File: config.mk
export PLATFORM = ihp-sg13g2
export DESIGN_NAME = alu_arbiter
export DESIGN_NICKNAME = d
export VERILOG_FILES = /design/src/rtl/alu_arbiter.sv
export SDC_FILE = /design/constraint.sdc
export NUM_CORES = 1
export LEC_CHECK = 0
export ABC_AREA = 1
export BUFFER_PORTS_ARGS = -buffer_cell sg13g2_buf_2
export CORE_UTILIZATION = 52
export DETAILED_ROUTE_END_ITERATION = 7
export GPL_TIMING_DRIVEN = 0
export PLACE_DENSITY_LB_ADDON = 0.3
export SKIP_CTS_REPAIR_TIMING = 1
export SYNTH_ARGS = -nofsm -noshare
export SYNTH_HDL_FRONTEND = slang
export SYNTH_SLANG_ARGS = --single-unit
export TNS_END_PERCENT = 30
File: constraint.sdc
create_clock -name clk -period 1.9 [get_ports clk]
set_clock_uncertainty 0.2 [all_clocks]
set_input_delay 0.285 -clock clk [delete_from_list [all_inputs] [get_ports clk]]
set_output_delay 0.285 -clock clk [all_outputs]
set_load 0.05 [all_outputs]
File: src/rtl/alu_arbiter.sv
`default_nettype none
// ============================================================================
//  Module      : alu (shared by alu_arbiter)
//  Description : 4-bit combinational ALU. op 00 add, 01 sub, 10 and, 11 or.
//                carry is bit 4 of the 5-bit sum/difference (borrow for sub),
//                0 for the logic ops; zero flags y == 0.
//  Ports       : i_a, i_b (operands), i_op (opcode) -> o_y, o_carry, o_zero
//  Revision    : 1.0 - initial release
// ============================================================================
module alu (
    input  logic [3:0] i_a,
    input  logic [3:0] i_b,
    input  logic [1:0] i_op,
    output logic [3:0] o_y,
    output logic       o_carry,
    output logic       o_zero
);
    logic [4:0] w_res;

    always_comb begin
        w_res = '0;
        case (i_op)
            2'b00:   w_res = {1'b0, i_a} + {1'b0, i_b};
            2'b01:   w_res = {1'b0, i_a} - {1'b0, i_b};
            2'b10:   w_res = {1'b0, i_a & i_b};
            default: w_res = {1'b0, i_a | i_b};
        endcase
    end

    assign o_y     = w_res[3:0];
    assign o_carry = w_res[4];
    assign o_zero  = (w_res[3:0] == 4'd0);
endmodule

// ============================================================================
//  Module      : alu_arbiter
//  Description : Two requesters share one ALU. IDLE grants one requester
//                (round-robin on contention), EXEC computes for one cycle,
//                RESP holds the result until rsp_ready. done_cnt counts
//                completed response handshakes and saturates.
//  Ports       : clk, rst (async, active high)
//                reqN_valid/ready, reqN_a, reqN_b, reqN_op  (N = 0, 1)
//                rsp_valid/ready, rsp_id, rsp_y, rsp_carry, rsp_zero
//                done_cnt [CNT_W-1:0]
//  Revision    : 1.0 - initial release
// ============================================================================
module alu_arbiter #(
    parameter int CNT_W = 8
) (
    input  logic             clk,
    input  logic             rst,
    input  logic             req0_valid,
    output logic             req0_ready,
    input  logic [3:0]       req0_a,
    input  logic [3:0]       req0_b,
    input  logic [1:0]       req0_op,
    input  logic             req1_valid,
    output logic             req1_ready,
    input  logic [3:0]       req1_a,
    input  logic [3:0]       req1_b,
    input  logic [1:0]       req1_op,
    output logic             rsp_valid,
    input  logic             rsp_ready,
    output logic             rsp_id,
    output logic [3:0]       rsp_y,
    output logic             rsp_carry,
    output logic             rsp_zero,
    output logic [CNT_W-1:0] done_cnt
);
    localparam logic [CNT_W-1:0] c_CNT_MAX = {CNT_W{1'b1}};

    typedef enum logic [1:0] {
        S_IDLE = 2'd0,
        S_EXEC = 2'd1,
        S_RESP = 2'd2
    } state_t;

    state_t           r_state;
    state_t           w_state_nxt;
    logic             r_prio;      // 0: requester 0 wins a tie, 1: requester 1
    logic [3:0]       r_a;
    logic [3:0]       r_b;
    logic [1:0]       r_op;
    logic             r_id;
    logic [3:0]       r_y;
    logic             r_carry;
    logic             r_zero;
    logic             r_rsp_id;
    logic [CNT_W-1:0] r_cnt;

    logic             w_grant0;
    logic             w_grant1;
    logic             w_done;
    logic [3:0]       w_alu_y;
    logic             w_alu_carry;
    logic             w_alu_zero;

    alu u_alu (
        .i_a     (r_a),
        .i_b     (r_b),
        .i_op    (r_op),
        .o_y     (w_alu_y),
        .o_carry (w_alu_carry),
        .o_zero  (w_alu_zero)
    );

    always_comb begin
        w_state_nxt = r_state;
        w_grant0    = 1'b0;
        w_grant1    = 1'b0;
        w_done      = 1'b0;
        case (r_state)
            S_IDLE: begin
                // A lone requester always wins; on a tie the pointer decides.
                if (req0_valid && (!req1_valid || !r_prio)) begin
                    w_grant0 = 1'b1;
                end else if (req1_valid) begin
                    w_grant1 = 1'b1;
                end
                if (req0_valid || req1_valid) begin
                    w_state_nxt = S_EXEC;
                end
            end
            S_EXEC: w_state_nxt = S_RESP;
            S_RESP: begin
                if (rsp_ready) begin
                    w_done      = 1'b1;
                    w_state_nxt = S_IDLE;
                end
            end
            default: w_state_nxt = S_IDLE;
        endcase
    end

    always_ff @(posedge clk or posedge rst) begin
        if (rst) begin
            r_state <= S_IDLE;
        end else begin
            r_state <= w_state_nxt;
        end
    end

    always_ff @(posedge clk or posedge rst) begin
        if (rst) begin
            r_prio   <= 1'b0;
            r_a      <= '0;
            r_b      <= '0;
            r_op     <= '0;
            r_id     <= 1'b0;
            r_y      <= '0;
            r_carry  <= 1'b0;
            r_zero   <= 1'b0;
            r_rsp_id <= 1'b0;
            r_cnt    <= '0;
        end else begin
            if (w_grant0) begin
                r_a    <= req0_a;
                r_b    <= req0_b;
                r_op   <= req0_op;
                r_id   <= 1'b0;
                r_prio <= 1'b1;
            end else if (w_grant1) begin
                r_a    <= req1_a;
                r_b    <= req1_b;
                r_op   <= req1_op;
                r_id   <= 1'b1;
                r_prio <= 1'b0;
            end
            // Result registers double as the response outputs, so they only
            // change in EXEC and hold across and after the handshake.
            if (r_state == S_EXEC) begin
                r_y      <= w_alu_y;
                r_carry  <= w_alu_carry;
                r_zero   <= w_alu_zero;
                r_rsp_id <= r_id;
            end
            if (w_done && (r_cnt != c_CNT_MAX)) begin
                r_cnt <= r_cnt + 1'b1;
            end
        end
    end

    assign req0_ready = w_grant0;
    assign req1_ready = w_grant1;
    assign rsp_valid  = (r_state == S_RESP);
    assign rsp_id     = r_rsp_id;
    assign rsp_y      = r_y;
    assign rsp_carry  = r_carry;
    assign rsp_zero   = r_zero;
    assign done_cnt   = r_cnt;
endmodule
`default_nettype wire
[Yosys cells after proc, flatten, opt, wreduce, memory -nomap -nowiden]
Index checks and enable logic that the tools add are counted.
Storage, ports and cells
  output and inout bits: 18
  register bits after elaboration: 29
  logic and storage cells: 55
  input bits: 25
Operators by class
  bitwise gates (word level): 2
  multiplexer cells: 21
  equality and inequality tests: 7
  reduce and logical (&&, ||, !) cells: 11
  add/sub/neg operators: 3
Operator list (number)
  two-way mux 4 bit: 4
  case mux 5 bit (3 select lines): 1
  two-way mux 1 bit: 11
  adder 8 x 1 -> 8 bit (second input constant): 1
  two-way mux 2 bit: 4
  inequality test 8 bit (second input constant): 1
  case mux 2 bit (3 select lines): 1
  adder 4 x 4 -> 5 bit: 1
  subtractor 4 x 4 -> 5 bit: 1
  bitwise AND 4 bit: 1
  equality test 2 x 1 -> 1 bit (second input constant): 2
  equality test 2 bit (second input constant): 2
  logical NOT 2 bit: 2
  logical NOT 4 bit: 1
  bitwise OR 4 bit: 1
  logical AND 1 bit: 2
  logical NOT 1 bit: 2
  logical OR 1 bit: 2
  inequality test 2 x 1 -> 1 bit (second input constant): 1
  inequality test 2 bit (second input constant): 1
  AND reduction 2 bit: 1
  nonzero test 2 bit: 1

[Longest topological paths before layout]
Gate-level depths: netlist (run 1).
  depth after elaboration: 7
  depth in mapped cells: 13
  mapped depth without buffers: 13

[By module]
From an unflattened synthesis (run 1), not the netlist that was laid out.
Second synthesis, totals
  cell total of the unflattened synthesis: 206
  area, all modules: 2975.6 um2
By module, submodules not included
  alu_arbiter: area an instance 2344.2 um2, cells an instance 134, instances 1
  alu: area an instance 631.4 um2, cells an instance 72, instances 1

[Worst setup path before layout (run 1)]
Ideal clock, no wire load.
  path type: reg2reg
  start point: reg r_cnt[0] (netlist: done_cnt[0])
  end point: reg r_cnt[5] (netlist: done_cnt[5])
  required time: 1569 ps
  setup slack: 419 ps
  arrival: 1150 ps
  setup time: 131 ps
  cell stages (with the launch flop): 11
  cells stage by stage: dfrbpq_1 -> inv_1 -> nor3_1 -> nor2b_1 -> nand2_1 -> a21oi_2 -> nor3_2 -> nand2_2 -> nor2b_2 -> nand2_1 -> xnor2_1
On the way
  word-level cells in the longest chain between the ends: 2
  elaborated cells on any way between the ends: 3
  those cells by class: add/sub (1); eq/ne (1); reduce/logical (1)
Ends and longest elaborated chain
  start, declared: line 89  | logic [CNT_W-1:0] r_cnt;
  start signal, assigned: line 178  | r_cnt <= r_cnt + 1'b1;
  branches (longest 2 deep; another with adder 8 x 1 -> 8 bit)
Several ways; the timed one is not identified.
A chain may end at the register's enable or synchronous reset.

[Worst setup path in the final report (run 1)]
  start point: reg r_state[0]
  end point: out req1_ready
On the way
  word-level cells in the longest chain between the ends: 2
Ends and longest elaborated chain
  start, declared: line 78  | state_t r_state;
  start signal, assigned: line 139  | r_state <= w_state_nxt;
  logical NOT 2 bit: line 112  | case (r_state)
  two-way mux 1 bit: line 112
  end, declared: line 58  | output logic req1_ready,
Every way passes these cells.

==> results of run 1 <==
-- routing by layer --
layer / up-vias / routed length (µm) / track usage (%)
Metal4: 0 / 52 / 0
Metal5: - / 0 / 0
Metal2: 563 / 2640 / 15.7
Metal3: 8 / 2370 / 10.7
Metal1: 784 / - / -
-- through the flow --
| step | instance area [µm²] | hold WS (ns) | utilization (%) | power, W |
|---|---|---|---|---|
| after floorplan | 2900 | 0.0816 | - | 0.00240 |
| after global placement | 3280 | 0.0768 | 61.7 | 0.00267 |
| after detailed placement | 3340 | 0.0868 | 63.0 | 0.00273 |
| after CTS | 3490 | 0.0372 | 65.7 | 0.00306 |
| after global routing | 3490 | 0.0284 | 65.7 | 0.00325 |
| final | 3490 | 0.0441 | 65.7 | 0.00303 |
-- synth_stat cells, types with 2 or more instances --
| master | n | area [µm²] |
|---|---|---|
| inv_1 | 19 | 103 |
| nand2_1 | 61 | 443 |
| nand2b_1 | 3 | 27.2 |
| xnor2_1 | 6 | 87.1 |
| buf_1 | 4 | 29.0 |
| xor2_1 | 2 | 29.0 |
| nor2b_1 | 5 | 45.4 |
| a21oi_1 | 5 | 45.4 |
| o21ai_1 | 10 | 90.7 |
| nand3_1 | 22 | 200 |
| a22oi_1 | 2 | 21.7 |
| nor2_1 | 7 | 50.8 |
| dfrbpq_1 | 29 | 1420 |
| nor3_1 | 2 | 18.1 |
| nand2_2 | 5 | 54.4 |
| a21oi_2 | 3 | 43.5 |
| inv_2 | 3 | 21.8 |
| nand3b_1 | 2 | 25.4 |
| a21o_1 | 2 | 25.4 |
-- report_power, final --
group | internal, W | total (W) | switching, W
logic | 0.000514 | 0.00135 | 0.000841
registers | 0.00122 | 0.00136 | 0.000138
clock network | 0.000177 | 0.000321 | 0.000144
total | 0.00191 | 0.00303 | 0.00112
-- kinds of logic (layout without fill, tap and decap cells) --
kind of cell	after synthesis	count (layout)
compound gates	22	22
mux	1	1
simple gates	112	112
buf+inv	28	91
flops	29	29
xor+xnor	8	8
-- worst max-delay path: cells and delay by family (launching register included) --
| kind | cells | cell delay, ns |
|---|---|---|
| buffers and inverters | 2 | 0.26 |
| AOI/OAI and AO/OA | 1 | 0.12 |
| and+or+nand+nor | 2 | 0.22 |
| DFF | 1 | 0.19 |
-- final cells by class --
| class | instances | area, µm² | share of cell area, % |
|---|---|---|---|
| inverters | 24 | 154 | 4.42 |
| flip-flops and latches | 29 | 1420 | 40.7 |
| plain buffers | 4 | 29.0 | 0.832 |
| clock buffers | 9 | 131 | 3.74 |
| clock inverters | 3 | 16.3 | 0.468 |
| multi-input cells | 143 | 1290 | 37.0 |
| repair buffers | 51 | 446 | 12.8 |
-- worst paths after layout --
check / start / to / slack (ns)
worst max-delay path: r_state[0] / req1_ready / 0.39
worst min-delay path: req1_a[0] / r_a[0] / 0.04
worst max register to register: r_op[1] / rsp_zero / 0.43
worst min register to register: rsp_y[3] / rsp_y[3] / 0.09
max in group asynchronous: rst / rsp_y[1] / 0.81
min in group asynchronous: rst / rsp_y[3] / 0.24
-- registers in the layout (all words and copies together), names as in the netlist --
register / count
done_cnt: 8
r_a: 4
r_b: 4
rsp_y: 4
r_op: 2
r_state: 2
r_id: 1
r_prio: 1
rsp_carry: 1
rsp_id: 1
rsp_zero: 1
==> flow_metrics.tcl, run 1 <==
set metrics [dict create \
    status "finished clean" \
    rsz0062_at_grt "no" \
    nets 287 \
    num_tap_cells 0 \
    gp_congestion 0.531 \
    max-slew-margin-rel_pct 91.0 \
    floorplan.initialDensity_pct 54.5 \
    areaGrowthSynthToFinish_pct 20.5 \
    core-area_um2 5310 \
    hold_depth 3 \
    synth_warnings 1 \
    max_stage_delay_ns 0.19 \
    cts_tree "built" \
    cts_sinks 29 \
    period_minus_slack_ns 1.51 \
    clkTransAtPathRegs_ns 0.04 \
    wl_per_cell_um 19.2 \
    path_cells "nor2_1 -> o21ai_1 -> nor2_1 -> buf_1 -> buf_2" \
    track_usage_pct 6.46 \
    dieHeight_um 110 \
    grt_pass1_wl_um 8440 \
    vias 1355 \
    drc 0 \
    drtIter0Drc 49 \
    yosys_most_used_dff "dfrbpq_1" \
    drv_fanout 0 \
    fmax_mhz 661 \
    cts_buffers 9 \
    setup_ws_ns 0.388 \
    antenna_found_initial 0 \
    grt_remaining_overflow 0 \
    final_common_cell "nand2_1" \
    final_max_slew_viol_count 0 \
    hold_viol 0 \
    num-fill-cells 302 \
    synthMuxAreaShare_pct 0.627 \
    cts_buffer_depth 2 \
    post-route-period-util_pct 79.6 \
    drtPass1Iterations 4 \
    hold_class "in -> reg" \
    p_per_area_nw_per_um2 869 \
    portBuffers 42 \
    drv_cap 0 \
    pre_cts_slack_ns 0.423 \
    drive_gt1_share_pct 25.9 \
    n_antenna_cell 0 \
    critPathSlowestCell "dfrbpq_1" \
    grt_pass1_vias 1452 \
    synth_comb_area_leader "simple AND/OR/NAND/NOR gates" \
    rows 19 \
    drtAntennaViolNets 0 \
    io_pins 43 \
    dieArea_um2 12000 \
    die_w_um 110 \
    ff2ff_path_depth 12 \
    crit_type "reg -> out" \
    syn_inst 200 \
    grt_max_degree 9 \
    synth_xor_area_share_pct 4.01 \
    root_buffer "buf_4" \
    setup_violations 0 \
    cp_common_cell "nor2_1" \
    synth-seq-cells 29 \
    final_cell_mix "nand2_1 (61), buf_2 (42), dfrbpq_1 (29), nand3_1 (22), inv_1 (22)" \
    synth_compound_area_share_pct 7.83 \
    htreeDepth 3 \
    routed_wl_um 5060 \
    ir_drop_mv 17.7 \
    synth-simple-area-share_pct 32.1 \
    setup.worst_path.end_class "output port" \
    avgSynthCellArea_um2 14.5 \
    critPathMaxFanout 4 \
    detail_route.vias_per_cell 5.15 \
    synth_cell_type_count 27 \
    seq_area_frac_synth_pct 49.1 \
    cellLeakagePower_nw 129 \
    start_kind "register" \
    dp.cells 251 \
    worstMarginPinSlew_ns 0.227 \
    clock_latency_ns 0.22 \
    fin_tns_setup_ns 0 \
    syn-cell-area_um2 2900 \
    cp.required_ns 1.41 \
    crit_arrival_ns 1.03 \
    syn-num-nets 225 \
    final_cells 263 \
    dp_hpwl_um 4230 \
]
Power figures use the tool's default switching activity.
==> inputs of run 2 (changes only) <==
Settings changed: CORE_UTILIZATION 52 to 48.
Clock period 1.9 ns to 1.2 ns, I/O delays scaled along.
==> flow_metrics.tcl, run 2 (synthesis results as in run 1) <==
set metrics [dict create \
    status "complete, but fails checks" \
    failed_checks "setup timing" \
    cp.required_ns 1.10 \
    gp_congestion 0.528 \
    final_common_cell "nand2_1" \
    areaGrowthSynthToFinish_pct 41.9 \
    combPwrFrac_pct 48.3 \
    post-route-period-util_pct 119 \
    r2r_start "r_op[1]" \
    drtAntennaViolNets 0 \
    drive_gt1_share_pct 31.8 \
    num_tap_cells 0 \
    io_pins 43 \
    detail_route.vias_per_cell 5.20 \
    dieArea_um2 12700 \
    multi_input_area_um2 1340 \
    wl_per_cell_um 20.2 \
    final_util_pct 70.3 \
    power.switching_w 0.00194 \
    final_max_slew_viol_count 0 \
    pwr-share-seq_pct 41.7 \
    rows 20 \
    p_sw_share_pct 37.0 \
    max-slew-margin-rel_pct 90.4 \
    root_buffer "buf_4" \
    worstHoldStart "rsp_ready" \
    p_clk_share_pct 9.9 \
    setup.worst_path.end_class "register" \
    drtPass1Iterations 4 \
    core-area_um2 5840 \
    die_w_um 113 \
    vias 1569 \
    clock_latency_ns 0.22 \
    grt_remaining_overflow 0 \
    clkTransAtPathRegs_ns 0.04 \
    start_kind "register" \
    drv_fanout 0 \
    worstMarginPinSlew_ns 0.242 \
    grt_pass1_wl_um 8560 \
    p_per_area_nw_per_um2 1270 \
    crit_type "reg -> reg" \
    cp_common_cell "nand3_1" \
    routed_wl_um 6100 \
    fin_total_pwr_w 0.00523 \
    num-fill-cells 288 \
    drv_cap 0 \
    drc 0 \
    n_antenna_cell 0 \
    grt_max_degree 9 \
    final_cell_mix "nand2_1 (55), buf_2 (44), buf_1 (26), nand3_1 (22), dfrbpq_1 (22)" \
    crit_arrival_ns 1.33 \
    cts_buffers 9 \
    hold_viol 0 \
    internal_power_w 0.00330 \
    ir_drop_mv 17.8 \
    crit_path_start "r_op[1]" \
    seqCellArea_um2 1430 \
    fin_tns_setup_ns -1.08 \
    hold_class "in -> reg" \
    cts_tree "built" \
    nets 326 \
    drtIter0Drc 70 \
    critPathMaxFanout 6 \
    cts_buffer_depth 2 \
    portBuffers 42 \
    largest_register_ffs 8 \
    antenna_found_initial 0 \
    cts_sinks 29 \
    dp_hpwl_um 4240 \
    dieHeight_um 113 \
    floorplan.initialDensity_pct 49.6 \
    path_cells "inv_8 -> nand2_2 -> nand3_1 -> nand3_1 -> a21oi_2 -> nand2_2 -> nand3_1 -> buf_1 -> nand2_1 -> nand2_1 -> nand3_1 -> nand2_1" \
    grt_pass1_vias 1545 \
    fmax_mhz 702 \
    setup_ws_ns -0.224 \
    cellLeakagePower_nw 139 \
    setup_violations 10 \
    track_usage_pct 6.17 \
    max_stage_delay_ns 0.22 \
    rsz0062_at_grt "yes" \
    htreeDepth 3 \
    period_minus_slack_ns 1.42 \
    critPathSlowestCell "dfrbpq_2" \
]
## run 2: changes by cell type in the layout (fill, tap and decap cells not counted), moves of 3 or more
cell,before,now
buf_1,13,26
dfrbpq_1,29,22
dfrbpq_2,0,7
dlygate4sd3_1,0,21
inv_1,22,18
inv_2,3,6
nand2_1,61,55
nand2_2,5,11
nor2_1,7,4
nor2_2,1,4
## run 2: per-layer routing
layer / track usage (%) / routed length (µm)
Metal5: 0 / 32
Metal4: 0.115 / 165
Metal3: 10.7 / 2630
Metal2: 14.2 / 3270
## run 2: final timing paths
kind,slack [ns],depth (start not counted),end
worst min register to register,0.10,1,done_cnt[5]
worst min-delay path,0.04,4,done_cnt[7]
worst max register to register,-0.22,12,rsp_carry
max in group asynchronous,0.11,5,r_a[0]
worst max-delay path,-0.22,12,rsp_carry
min in group asynchronous,0.20,3,rsp_y[3]
## run 2: worst max-delay path, delay by kind of cell (launching register included)
kind                   cells  cell delay [ns]
AOI/OAI and AO/OA          1             0.12
DFF                        1             0.22
buffers and inverters      2             0.12
and+or+nand+nor            9             0.66
## run 2: final cells by class
type / instances / share of cell area, %
Clock buffer: 9 / 3.18
Buffer: 4 / 1.15
Timing Repair Buffer: 90 / 23.8
Inverter: 24 / 4.02
Sequential cell: 29 / 34.9
Multi-Input combinational cell: 143 / 32.6
Clock inverter: 3 / 0.397
## run 2: through the flow
step	hold slack, ns	cell area (µm²)	std cells	setup WS [ns]
6_report	0.0357	4110	302	-0.224
5_1_grt	0.0317	4110	302	-0.360
2_1_floorplan	0.0816	2910	200	-0.210
3_3_place_gp	0.0779	3290	242	-0.245
3_5_place_dp	0.0788	3350	250	-0.289
4_1_cts	-0.0718	3500	262	-0.296
## run 2: power groups by stage
stage          clock, W  combinational (W)  sequential (W)
5_1_grt        0.000584            0.00279         0.00223
3_5_place_dp          0            0.00216         0.00219
2_1_floorplan         0            0.00135         0.00247
6_report       0.000519            0.00253         0.00218
4_1_cts        0.000535            0.00217         0.00217
3_3_place_gp          0            0.00209         0.00217
